--- src/rtl/ac97_pkg.sv ---
// Shared AC'97 frame geometry, tag bit positions and command-buffer states
// for the link framer and its receive deframer.
package ac97_pkg;

  localparam int FRAME_BITS = 256;

  localparam logic [7:0] SLOT_BITS   = 8'd20;
  localparam logic [7:0] SLOT0_START = 8'd0;
  localparam logic [7:0] SLOT1_START = 8'd16;
  localparam logic [7:0] SLOT2_START = 8'd36;
  localparam logic [7:0] SLOT3_START = 8'd56;
  localparam logic [7:0] SLOT4_START = 8'd76;

  localparam logic [7:0] SLOT2_END = SLOT2_START + SLOT_BITS - 8'd1;
  localparam logic [7:0] SLOT4_END = SLOT4_START + SLOT_BITS - 8'd1;

  localparam int TAG_VALID    = 15;
  localparam int TAG_CMD_ADDR = 14;
  localparam int TAG_CMD_DATA = 13;
  localparam int TAG_PCM_L    = 12;
  localparam int TAG_PCM_R    = 11;

  // Lifecycle of the single-entry register-write buffer.
  typedef enum logic [1:0] {
    CMD_RESET,
    CMD_IDLE,
    CMD_HELD,
    CMD_SEND
  } cmd_state_t;

endpackage

--- src/rtl/ac97_rx_deframer.sv ---
// Receive side of the AC'97 link: collects slots 0/3/4 from sdata_in using the
// shared frame counter and publishes PCM samples with a one-clock ready strobe.
module ac97_rx_deframer
  import ac97_pkg::*;
#(
  parameter int PCM_WIDTH = 20
) (
  input  logic                 clock,
  input  logic                 reset_n,
  input  logic                 active,
  input  logic [7:0]           bit_cnt,
  input  logic                 sdata_in,
  output logic [PCM_WIDTH-1:0] left_in,
  output logic [PCM_WIDTH-1:0] right_in,
  output logic                 ready,
  output logic                 codec_ready
);

  localparam int RX_BITS = 16 + 2 * PCM_WIDTH;
  localparam int TAG_LSB = RX_BITS - 16;

  logic [RX_BITS-1:0] rx_shift;
  logic               capture;
  logic               slots_done;
  logic               tag_ok;

  // Only slot 0 and slots 3/4 enter the shift register, so after bit 95 the
  // tag sits on top, slot 3 in the middle and slot 4 at the bottom.
  assign capture    = active && ((bit_cnt < SLOT1_START) ||
                                 ((bit_cnt >= SLOT3_START) && (bit_cnt <= SLOT4_END)));
  assign slots_done = active && (bit_cnt == SLOT4_END + 8'd1);
  assign tag_ok     = rx_shift[TAG_LSB + TAG_VALID] &&
                      rx_shift[TAG_LSB + TAG_PCM_L] &&
                      rx_shift[TAG_LSB + TAG_PCM_R];

  always_ff @(posedge clock or negedge reset_n) begin
    if (!reset_n) begin
      rx_shift    <= '0;
      left_in     <= '0;
      right_in    <= '0;
      ready       <= 1'b0;
      codec_ready <= 1'b0;
    end else begin
      ready <= 1'b0;
      if (capture) begin
        rx_shift <= {rx_shift[RX_BITS-2:0], sdata_in};
      end
      if (active && (bit_cnt == SLOT0_START)) begin
        codec_ready <= sdata_in;
      end
      if (slots_done && tag_ok) begin
        left_in  <= rx_shift[2*PCM_WIDTH-1 -: PCM_WIDTH];
        right_in <= rx_shift[PCM_WIDTH-1:0];
        ready    <= 1'b1;
      end
    end
  end

endmodule

--- src/rtl/ac97_link_framer.sv ---
// AC'97 link framer: SYNC generation, outgoing frame serialisation with one
// buffered register write per frame, and receive deframing via ac97_rx_deframer.
module ac97_link_framer
  import ac97_pkg::*;
#(
  parameter int PCM_WIDTH  = 20,
  parameter int FRAME_BITS = ac97_pkg::FRAME_BITS
) (
  input  logic                 clock,
  input  logic                 reset_n,
  output logic                 sync,
  output logic                 sdata_out,
  input  logic                 sdata_in,
  input  logic [PCM_WIDTH-1:0] left_out,
  input  logic [PCM_WIDTH-1:0] right_out,
  output logic [PCM_WIDTH-1:0] left_in,
  output logic [PCM_WIDTH-1:0] right_in,
  output logic                 ready,
  output logic                 codec_ready,
  input  logic                 cmd_valid,
  output logic                 cmd_ready,
  input  logic [6:0]           cmd_addr,
  input  logic [15:0]          cmd_data
);

  localparam logic [7:0] FRAME_LAST = 8'(FRAME_BITS - 1);
  localparam int         TX_BITS    = 15 + 2 * 20 + 2 * PCM_WIDTH;

  logic [7:0]         bit_cnt;
  logic               running;
  logic               frame_start;
  logic [TX_BITS-1:0] tx_shift;
  logic [15:0]        tx_tag;
  logic [19:0]        tx_slot1;
  logic [19:0]        tx_slot2;

  cmd_state_t         cmd_state;
  cmd_state_t         cmd_state_nxt;
  logic               cmd_accept;
  logic               cmd_pending;
  logic [6:0]         cmd_addr_q;
  logic [15:0]        cmd_data_q;

  // The first edge after reset release opens frame bit 0, so every frame,
  // including the first, shows SYNC on exactly bits 0..15.
  assign frame_start = !running || (bit_cnt == FRAME_LAST);
  assign cmd_pending = (cmd_state == CMD_HELD);

  // Handshake: a command transfers on a rising edge where cmd_valid and
  // cmd_ready are both high; cmd_ready stays low until the carrying frame has
  // finished slot 2, so the buffer never holds more than one command.
  always_comb begin
    cmd_state_nxt = cmd_state;
    cmd_ready     = 1'b0;
    cmd_accept    = 1'b0;
    case (cmd_state)
      CMD_RESET: cmd_state_nxt = CMD_IDLE;
      CMD_IDLE: begin
        cmd_ready = 1'b1;
        if (cmd_valid) begin
          cmd_accept    = 1'b1;
          cmd_state_nxt = CMD_HELD;
        end
      end
      CMD_HELD: if (frame_start) cmd_state_nxt = CMD_SEND;
      CMD_SEND: if (bit_cnt == SLOT2_END) cmd_state_nxt = CMD_IDLE;
      default:  cmd_state_nxt = CMD_RESET;
    endcase
  end

  always_ff @(posedge clock or negedge reset_n) begin
    if (!reset_n) begin
      cmd_state  <= CMD_RESET;
      cmd_addr_q <= '0;
      cmd_data_q <= '0;
    end else begin
      cmd_state <= cmd_state_nxt;
      if (cmd_accept) begin
        cmd_addr_q <= cmd_addr;
        cmd_data_q <= cmd_data;
      end
    end
  end

  always_comb begin
    tx_tag               = '0;
    tx_tag[TAG_VALID]    = 1'b1;
    tx_tag[TAG_CMD_ADDR] = cmd_pending;
    tx_tag[TAG_CMD_DATA] = cmd_pending;
    tx_tag[TAG_PCM_L]    = 1'b1;
    tx_tag[TAG_PCM_R]    = 1'b1;
    tx_slot1             = '0;
    tx_slot2             = '0;
    if (cmd_pending) begin
      tx_slot1 = {1'b0, cmd_addr_q, 12'h000};
      tx_slot2 = {cmd_data_q, 4'h0};
    end
  end

  // Bit 0 is driven directly on the snapshot edge; the rest of slots 0..4 is
  // parked in tx_shift and zero-fill covers slots 5..12.
  always_ff @(posedge clock or negedge reset_n) begin
    if (!reset_n) begin
      running   <= 1'b0;
      bit_cnt   <= '0;
      sync      <= 1'b0;
      sdata_out <= 1'b0;
      tx_shift  <= '0;
    end else if (frame_start) begin
      running   <= 1'b1;
      bit_cnt   <= '0;
      sync      <= 1'b1;
      sdata_out <= tx_tag[TAG_VALID];
      tx_shift  <= {tx_tag[TAG_VALID-1:0], tx_slot1, tx_slot2, left_out, right_out};
    end else begin
      bit_cnt   <= bit_cnt + 8'd1;
      sync      <= (bit_cnt + 8'd1) < SLOT1_START;
      sdata_out <= tx_shift[TX_BITS-1];
      tx_shift  <= {tx_shift[TX_BITS-2:0], 1'b0};
    end
  end

  ac97_rx_deframer #(
    .PCM_WIDTH (PCM_WIDTH)
  ) u_rx (
    .clock       (clock),
    .reset_n     (reset_n),
    .active      (running),
    .bit_cnt     (bit_cnt),
    .sdata_in    (sdata_in),
    .left_in     (left_in),
    .right_in    (right_in),
    .ready       (ready),
    .codec_ready (codec_ready)
  );

endmodule

--- config.mk ---
export PLATFORM = asap7
export DESIGN_NAME = ac97_link_framer
export DESIGN_NICKNAME = d
export VERILOG_FILES = /design/src/rtl/ac97_pkg.sv /design/src/rtl/ac97_rx_deframer.sv /design/src/rtl/ac97_link_framer.sv
export SDC_FILE = /design/constraint.sdc
export NUM_CORES = 1
export LEC_CHECK = 0
export ABC_AREA = 1
export BUFFER_PORTS_ARGS = -buffer_cell BUFx4_ASAP7_75t_R
export CAP_MARGIN = 20
export CELL_PAD_IN_SITES_DETAIL_PLACEMENT = 1
export CELL_PAD_IN_SITES_GLOBAL_PLACEMENT = 1
export CORE_MARGIN = 1.5
export CORE_UTILIZATION = 53
export CORNER = WC
export DETAILED_ROUTE_END_ITERATION = 10
export PLACE_DENSITY_LB_ADDON = 0.1
export SYNTH_ARGS = -nofsm -noshare
export SYNTH_HDL_FRONTEND = slang
export SYNTH_SLANG_ARGS = --single-unit
--- constraint.sdc ---
# times in ps, capacitances in fF
create_clock -name clock -period 630 [get_ports clock]
set_input_delay 157.5 -clock clock [delete_from_list [all_inputs] [get_ports clock]]
set_output_delay 157.5 -clock clock [all_outputs]
set_load 5 [all_outputs]
==> results.md, run 1 <==
- Status: finished clean
- Worst-path clk slew: 22 ps
- CP required: 473 ps
- WP data arrival: 400 ps
- Area Overhead vs Synth: 18.9%
- Initial drt markers: between 200 and 300
- Leakage: 1700 nW
- Clock Tree Buf Depth: 3
- Synth Flop Type: DFFASRHQNx1
- Most used routing layer: M2
- Fillers: 1923
- Minimum clock period: between 500 and 600 ps
- Wire per inst: 1.82 µm
- Global Route Usage Sum: 7.90%
- Seq/Total Area, Yosys: 58.1%
- Diode count: 0
- Synth Instances: between 800 and 900
- Hold Slack: 17.4 ps
- Die area: slightly below 400 µm²
- CP max stage delay: 114 ps
- Worst setup SP type: flop
- Most frequent cells after synthesis: 229 x DFFASRHQNx1, 167 x OAI21x1, 162 x NAND2x1, 99 x INVx1, 45 x NOR2x1
- GR Util M4: under 10%
- Core area: 276 µm²
- Vias in the first global route: about 8700
- M2 Use GR: 18.4%
- Root Driver: BUFx4
- Antenna-violating nets left: 0
- Maxcap violations: 0
- Library cells used by synthesis: 25
- Unrepaired setup endpoints after global routing: no
- Pwr/cell area: approximately 3400 mW/mm²
- Crit-path cells: INVx1 > NOR2x1 > BUFx4
- Power Total: 0.000611 W
- CP max stage cell: DFFASRHQNx1
- Peak supply drop: between 1000 and 1500 µV
- Clk sink count: 229
- Reg area: 86.8 µm²
- Crit path max fanout: 4
- Starting Density: 54.2%
- Largest area contributor in the netlist: DFFASRHQNx1
- Fin crit share: 88.5%
- Synthesized flop and latch total: approximately 230
- Hold Vio Cnt, Final: 0
- CP endpoint kind: primary output
- Std-Cell Rows: between 60 and 70
- FMAX: 1790 MHz
- Synth top area cells: DFFASRHQNx1 58%, OAI21x1 13%, NAND2x1 9.5%, NAND3x1 4.5%, INVx1 2.9%
- CTS tree: built
- Final Net Count: roughly 1300
- Synth warnings: 1
- Setup bufs post-CTS: 0
- Final Max Tran Viols: 0
- Number of port buffers: 111
- Die Ht: 19.8 µm
- M3 Use GR: 16.3%
- Vias: 8656
- Multi-input gate area: between 50 and 60 µm²
- Num CTS Buffers: 28
- Routed WL: 2470 µm
- Post-synthesis async set-or-reset flop share: 100%
- Final Wtd Congestion: 0.505
- Hold-fix buffers at CTS: 0
- Dominant cell by count in the synthesized netlist: DFFASRHQNx1
- DRT Pass-1 Iters: 4
- Largest net degree at the start of global routing: 81
- Final setup vio count: 0
- Vias/cell: 6.36
- Top Family by Delay on Critical Path: flip-flops
- Post-CTS Resized: 0
- DRC Markers: 0
- Critical path class: flop to primary output
- Post-DP HPWL: roughly 1700 µm
- Mean Syn Cell Area: between 0.15 and 0.2 µm²
- Yosys top cell area share: 58.1%
- Layout Skew: ~10 ps
- Mapped cell area: 149 µm²
- Worst slew pin tran: 262 ps
- Fraction of layout cells with a size suffix above 1: 16.9%
- Clk Latency, worst-skew pair: 142 ps
- Max-slew headroom: between 10% and 20%
- DIE WIDTH: between 15 and 20 µm
- First-pass GRT wire length: 4210 µm
- GR Overflow Total: 0
- Worst min-delay path class: input port to asynchronous set/reset pin
- I/O pin count: 112
- Critical path buffer and inverter count: 2
- H-tree Lvls: 1
- Setup TNS: 0 ps
[worst register-to-register path, delay by kind of cell (launching register included)]
| family | cells | stage delay [ps] |
|---|---|---|
| and+or+nand+nor | 4 | 200 |
| buffers and inverters | 3 | 142 |
| DFF | 1 | 123 |
| AOI/OAI and AO/OA | 1 | 20 |
[report_power, final]
part,internal [W],total [W],switching [W]
clock network,0.000144,0.000256,0.000112
registers,0.000249,0.000265,0.0000158
logic,0.0000304,0.0000897,0.0000582
total,0.000423,0.000611,0.000186
[cell usage in the layout (no fill, tap or decap), types with 4 or more instances in the layout]
cell type	instances
AO21x1	38
BUFx2	21
BUFx4	113
BUFx8	28
AOI21x1	5
NOR2x1	45
BUFx5	7
OAI21x1	167
INVx1	98
AND3x1	4
TIEHIx1	230
NAND3x1	42
OA21x2	23
DFFASRHQNx1	229
NAND2x2	4
AND4x1	4
NAND2x1	162
[cells by family after synthesis]
kind of cell	Yosys count	synth area share, %
flip-flops	229	58.1
AO/OA/AOI/OAI	234	17.3
AND/OR/NAND/NOR	269	18.2
XOR/XNOR	1	0.107
other	1	0.0293
buffers and inverters	157	6.28
[worst paths after layout]
kind	from	endpoint	slack [ps]	cells past startpoint
setup / recovery	cmd_state[1]	cmd_ready	72	3
hold / removal	reset_n	tx_shift[13]	17	1
setup reg to reg	bit_cnt[7]	u_rx.rx_shift[28]	106	8
hold reg to reg	tx_shift[91]	tx_shift[92]	63	1
max in group asynchronous	reset_n	tx_shift[93]	413	2
min in group clock	right_out[0]	tx_shift[0]	52	2
[per-layer routing]
layer  wire (µm)  share of wire, %
M7             0                 0
M6             0                 0
M3          1260                51
M4           197               8.0
M5            97               3.9
M2           921                37
[final cells by class]
| type | instances | area share [%] |
|---|---|---|
| tie cells | 230 | 5.66 |
| flip-flops and latches | 229 | 48.9 |
| repair buffers | 127 | 7.37 |
| clock buffers | 48 | 3.63 |
| inverters | 101 | 2.52 |
| well taps | 122 | 2.00 |
| multi-input cells | 504 | 29.9 |
[per-stage QoR]
| step | utilization (%) | std cells | cell area, µm² | setup slack [ps] |
|---|---|---|---|---|
| final | 64.4 | 1361 | 178 | 72.4 |
| after global placement | 62.1 | 1313 | 171 | 136 |
| after detailed placement | 62.1 | 1313 | 171 | 122 |
| after global routing | 64.4 | 1361 | 178 | 45.5 |
| after floorplan | - | 1120 | 159 | 230 |
| after CTS | 64.4 | 1361 | 178 | 65.4 |
[registers in the layout, summed over array words and instances, names as in the netlist]
signal,cells
tx_shift,95
u_rx.left_in,20
u_rx.right_in,20
sync,1
sdata_out,1
u_rx.ready,1
u_rx.codec_ready,1
bit_cnt,8
cmd_data_q,16
cmd_state,2
u_rx.rx_shift,56
cmd_addr_q,7
running,1
No activity file was read; power rests on OpenSTA's default activity.
==> inputs of run 2 (changes only) <==
Settings changed: CTS_BUF_LIST set to BUFx4_ASAP7_75t_R BUFx8_ASAP7_75t_R BUFx16f_ASAP7_75t_R.
==> run 2 against run 1 <==
Total power up 2.7%; flip-flop and latch count unchanged; global-route usage about the same; fmax up 0.16%; sequential share of layout area down 0.14 points; critical endpoint unchanged.
==> results.md, run 2 (synthesis gave the netlist of run 1 again) <==
- Reg with most FFs: tx_shift
- Number of port buffers: roughly 110
- Initial drt markers: 249
- Vias/cell: 6.37
- M4 wire len: approximately 190 µm
- H-tree Lvls: 1
- Routed M2 length: 932 µm
- Wire per inst: 1.81 µm
- Routed WL: 2470 µm
- Global Route Usage Sum: just under 8%
- CP max stage delay: between 100 and 150 ps
- Peak supply drop: between 1000 and 1500 µV
- Fraction of layout cells with a size suffix above 1: 16.9%
- Hold-fix buffers at CTS: 0
- GR Overflow Total: 0
- DRC Markers: 0
- GR Util M4: between 1.5 and 2%
- Largest net degree at the start of global routing: 81
- M2 Use GR: 18.4%
- Critical path class: flop to primary output
- Final Net Count: about 1300
- Crit-path cells: INVx1 > NOR2x1 > BUFx4
- Vias: 8675
- Die area: 392 µm²
- Worst min-delay path class: input port to asynchronous set/reset pin
- Maxcap violations: 0
- Worst-path clk slew: 22 ps
- Area Overhead vs Synth: 19.2%
- Root Driver: BUFx4
- Setup bufs post-CTS: 0
- Std-Cell Rows: 61
- CP max stage cell: DFFASRHQNx1
- I/O pin count: around 110
- M3 Use GR: 16.4%
- Top Family by Delay on Critical Path: flip-flops
- Worst setup SP type: flop
- Hold Vio Cnt, Final: 0
- Crit path max fanout: 4
- Setup TNS: 0 ps
- CP endpoint kind: primary output
- Final setup vio count: 0
- Minimum clock period: approximately 560 ps
- Clock Tree Buf Depth: 3
- Fillers: 1918
- Routed wl M3: 1250 µm
- Status: finished clean
- Fin crit share: 88.4%
- Worst slew pin tran: between 200 and 300 ps
- Pwr/cell area: 3520 mW/mm²
- WP data arrival: between 300 and 400 ps
- FMAX: about 1800 MHz
- CP Depth: 3
- Unrepaired setup endpoints after global routing: no
- Final Wtd Congestion: approximately 0.51
- Critical path buffer and inverter count: 2
- Most used routing layer: M2
- Biggest registers after layout: tx_shift x95, u_rx.rx_shift x56
- Core area: between 200 and 300 µm²
- Final Max Tran Viols: 0
- Post-DP HPWL: about 1700 µm
- Cell count of the worst reg-to-reg path: 8
- CTS tree: built
- Clk sink count: approximately 230
- Post-CTS Resized: 0
- Antenna-violating nets left: 0
- DRT Pass-1 Iters: 4
- Clk Latency, worst-skew pair: 142 ps
- Layout Skew: roughly 11 ps
- Power Total: ~0.00063 W
- Leakage: ~1700 nW
- First-pass GRT wire length: 4200 µm
- Max FFs per register: 95
- Leading cell type in the layout, fill and taps excluded: TIEHIx1
- Max-slew headroom: 18.6%
- Diode count: 0
- Vias in the first global route: 8698
- Die Ht: 19.8 µm
- Final Instance Count excl. Fillers: ~1400
- Starting Density: 54.2%
- Placed Cells incl. Taps: 1313
- CP required: 473 ps
- Num CTS Buffers: 28
- Most frequent cells in the layout: 230 x TIEHIx1, 229 x DFFASRHQNx1, 167 x OAI21x1
- DIE WIDTH: 19.8 µm
[run 2: cell type report]
cell class              count  area (µm²)  area share, %
well taps                 122        3.56           2.00
inverters                 101        4.48           2.51
repair buffers            127        13.1           7.35
clock buffers              48        6.94           3.90
multi-input cells         504        53.2           29.9
flip-flops and latches    229        86.8           48.7
tie cells                 230        10.1           5.65
[run 2: worst paths after layout]
kind,end,startpoint,slack (ps)
worst max-delay path,cmd_ready,cmd_state[1],73
worst min-delay path,tx_shift[13],reset_n,17
worst min register to register,tx_shift[92],tx_shift[91],63
worst max register to register,u_rx.rx_shift[27],bit_cnt[7],106
max in group asynchronous,tx_shift[42],reset_n,413
min in group clock,tx_shift[0],right_out[0],53
[run 2: routing by layer]
| layer | up-vias | part of all wire (%) |
|---|---|---|
| M6 | 0 | 0 |
| M4 | 94 | 7.5 |
| M2 | 4967 | 38 |
| M3 | 360 | 51 |
| M1 | 3254 | - |
| M5 | 0 | 3.9 |
| M7 | - | 0 |
[run 2: metrics by stage]
stage	instance area, µm²	util, %	hold slack (ps)	worst slack [ps]
finish	178	64.6	17.2	73.3
global route	178	64.6	6.59	45.5
CTS	178	64.6	18.5	65.4
detailed placement	171	62.1	73.3	122
global placement	171	62.1	72.8	136
floorplan	159	-	72.1	230
[run 2: worst register-to-register path, delay by kind of cell, from the launching register on]
family	cells	stage delay (ps)
flops	1	123
buf+inv	3	141
simple gates	4	201
compound gates	1	20
[run 2: report_power, final]
part	total (W)	internal [W]	switching [W]
clock	0.000273	0.000161	0.000112
combinational	0.0000898	0.0000304	0.0000583
sequential	0.000265	0.000249	0.0000158
==> inputs of run 3 (changes only) <==
Settings changed: BUFFER_PORTS_ARGS -buffer_cell BUFx4_ASAP7_75t_R to -buffer_cell BUFx2_ASAP7_75t_R.
==> run 3 against run 2 <==
Die area did not move; clock power barely moved; final cell count rose by 0.15%; sequential share of layout area rose by 0.82 points; first-iteration DRC count fell by 16%; hold slack improved by 1.6 ps; count of clock-buffer cells in the layout fell by 5; flip-flop and latch count did not move; wire length rose by 1.9%; non-clock buffer count rose by 2; global-route usage barely moved; critical path type unchanged.
==> results.md, run 3 (synthesis gave the netlist of run 1 again) <==
- Largest net degree at the start of global routing: 82
- Core area: around 280 µm²
- Reg-to-Reg Start: bit_cnt[2]
- Status: finished clean
- Power Total: 0.000623 W
- Vias: 8685
- Worst slew pin tran: roughly 270 ps
- FMAX: ~1800 MHz
- Root Driver: BUFx4
- First-pass GRT wire length: ~4200 µm
- I/O pin count: 112
- Sequential power share: between 40% and 50%
- Worst R2R Setup Slack: 103 ps
- CP endpoint kind: primary output
- Fraction of layout cells with a size suffix above 1: 17.1%
- Reg with most FFs: tx_shift
- Final Max Tran Viols: 0
- Max FFs per register: 95
- CP required: approximately 470 ps
- Sw frac: 30.1%
- WP data arrival: about 400 ps
- Pwr/cell area: 3560 mW/mm²
- DIE WIDTH: 19.8 µm
- Clk Latency, worst-skew pair: ~140 ps
- Crit path max fanout: 4
- CTS tree: built
- Initial drt markers: 209
- Unrepaired setup endpoints after global routing: no
- Global Route Usage Sum: 7.92%
- Fillers: 1941
- Starting Density: about 54%
- Area Overhead vs Synth: 17.2%
- Final setup vio count: 0
- Vias in the first global route: 8493
- Die area: just under 400 µm²
- Peak supply drop: 1460 µV
- DRC Markers: 0
- Final Instance Count excl. Fillers: about 1400
- Worst min-delay path class: input port to asynchronous set/reset pin
- Leakage: ~1600 nW
- Num CTS Buffers: 28
- Combinational power share: 13.9%
- Layout Skew: ~11 ps
- Placed Cells incl. Taps: approximately 1300
- Setup bufs post-CTS: 0
- Antenna-violating nets left: 0
- Hold Slack: 18.8 ps
- Post-DP HPWL: 1720 µm
- Routed WL: 2510 µm
- Leading cell type in the layout, fill and taps excluded: TIEHIx1
- Worst-path clk slew: approximately 24 ps
- Critical path class: flop to primary output
- Max-slew headroom: 17.2%
- Pint: 0.000434 W
- Final Wtd Congestion: 0.520
- Wire per inst: 1.84 µm
- Crit path launch: cmd_state[1]
- Fin crit share: around 90%
- Diode count: 0
- H-tree Lvls: 1
- Die Ht: a little under 20 µm
- Clk sink count: 229
- Vias/cell: 6.37
- Worst setup SP type: flop
- Most frequent cells in the layout: 230 x TIEHIx1, 229 x DFFASRHQNx1, 167 x OAI21x1
- Psw: 0.000188 W
- Final Net Count: 1290
- Biggest registers after layout: tx_shift x95, u_rx.rx_shift x56
- GR Overflow Total: 0
- DP Area: 168 µm²
- Setup TNS: 0 ps
- DRT Pass-1 Iters: 4
- Hold-fix buffers at CTS: 0
- FF-to-FF End: tx_shift[16]
- Minimum clock period: around 560 ps
- Hold Vio Cnt, Final: 0
- Fin area: 175 µm²
- Cell count of the worst reg-to-reg path: 6
- Clock Tree Buf Depth: 3
- Maxcap violations: 0
- Number of port buffers: 111
- Post-CTS Resized: 0
- Critical Path End: cmd_ready
- Power share of the clock group: 43.5%
- Std-Cell Rows: 61
==> run 3: power by group through the flow <==
stage	Combinational [W]	Clock [W]	Sequential [W]
2_1_floorplan	0.0000703	0	0.000268
3_3_place_gp	0.0000856	0	0.000270
3_5_place_dp	0.0000870	0	0.000270
4_1_cts	0.0000873	0.000275	0.000265
5_1_grt	0.0000927	0.000287	0.000266
6_report	0.0000868	0.000271	0.000265
==> run 3: layer usage <==
metal,track usage [%],vias up,wire length (µm)
M1,-,3258,-
M2,18.6,4998,961
M3,16.2,341,1270
M4,1.97,88,183
M5,2.21,0,98
M6,0,0,0
M7,0,-,0
==> run 3: metrics by stage <==
| stage | worst slack, ps | util (%) |
|---|---|---|
| 5_1_grt | 49.7 | 63.5 |
| 6_report | 72.8 | 63.5 |
| 3_3_place_gp | 129 | 61.0 |
| 2_1_floorplan | 230 | - |
| 3_5_place_dp | 113 | 61.0 |
| 4_1_cts | 68.0 | 63.5 |
==> run 3: worst min-delay path by stage <==
stage                            start            to  slack (ps)  depth (start not counted)
final                          reset_n   tx_shift[8]          19                          1
after global routing           reset_n   tx_shift[8]          16                          1
after CTS                 right_out[0]   tx_shift[0]          33                          2
after detailed placement  tx_shift[94]     sdata_out          73                          1
after global placement    tx_shift[91]  tx_shift[92]          73                          1
after floorplan           tx_shift[94]     sdata_out          72                          1
==> run 3: area by class of cell <==
type                       instances  area (µm²)  area share (%)
sequential                       229        86.8            49.6
tap                              122        3.56            2.03
timing repair buffer             129        10.2            5.80
tie                              230        10.1            5.74
clock buffer                      43        6.65            3.79
inverter                         101        4.48            2.55
multi-input combinational        504        53.2            30.4
clock inverter                     5       0.292           0.166
==> run 3: worst max-delay path, stage by stage (launching register included) <==
cell and delay [ps]:
DFFASRHQNx1 115, INVx1 38, NOR2x1 44, BUFx2 58
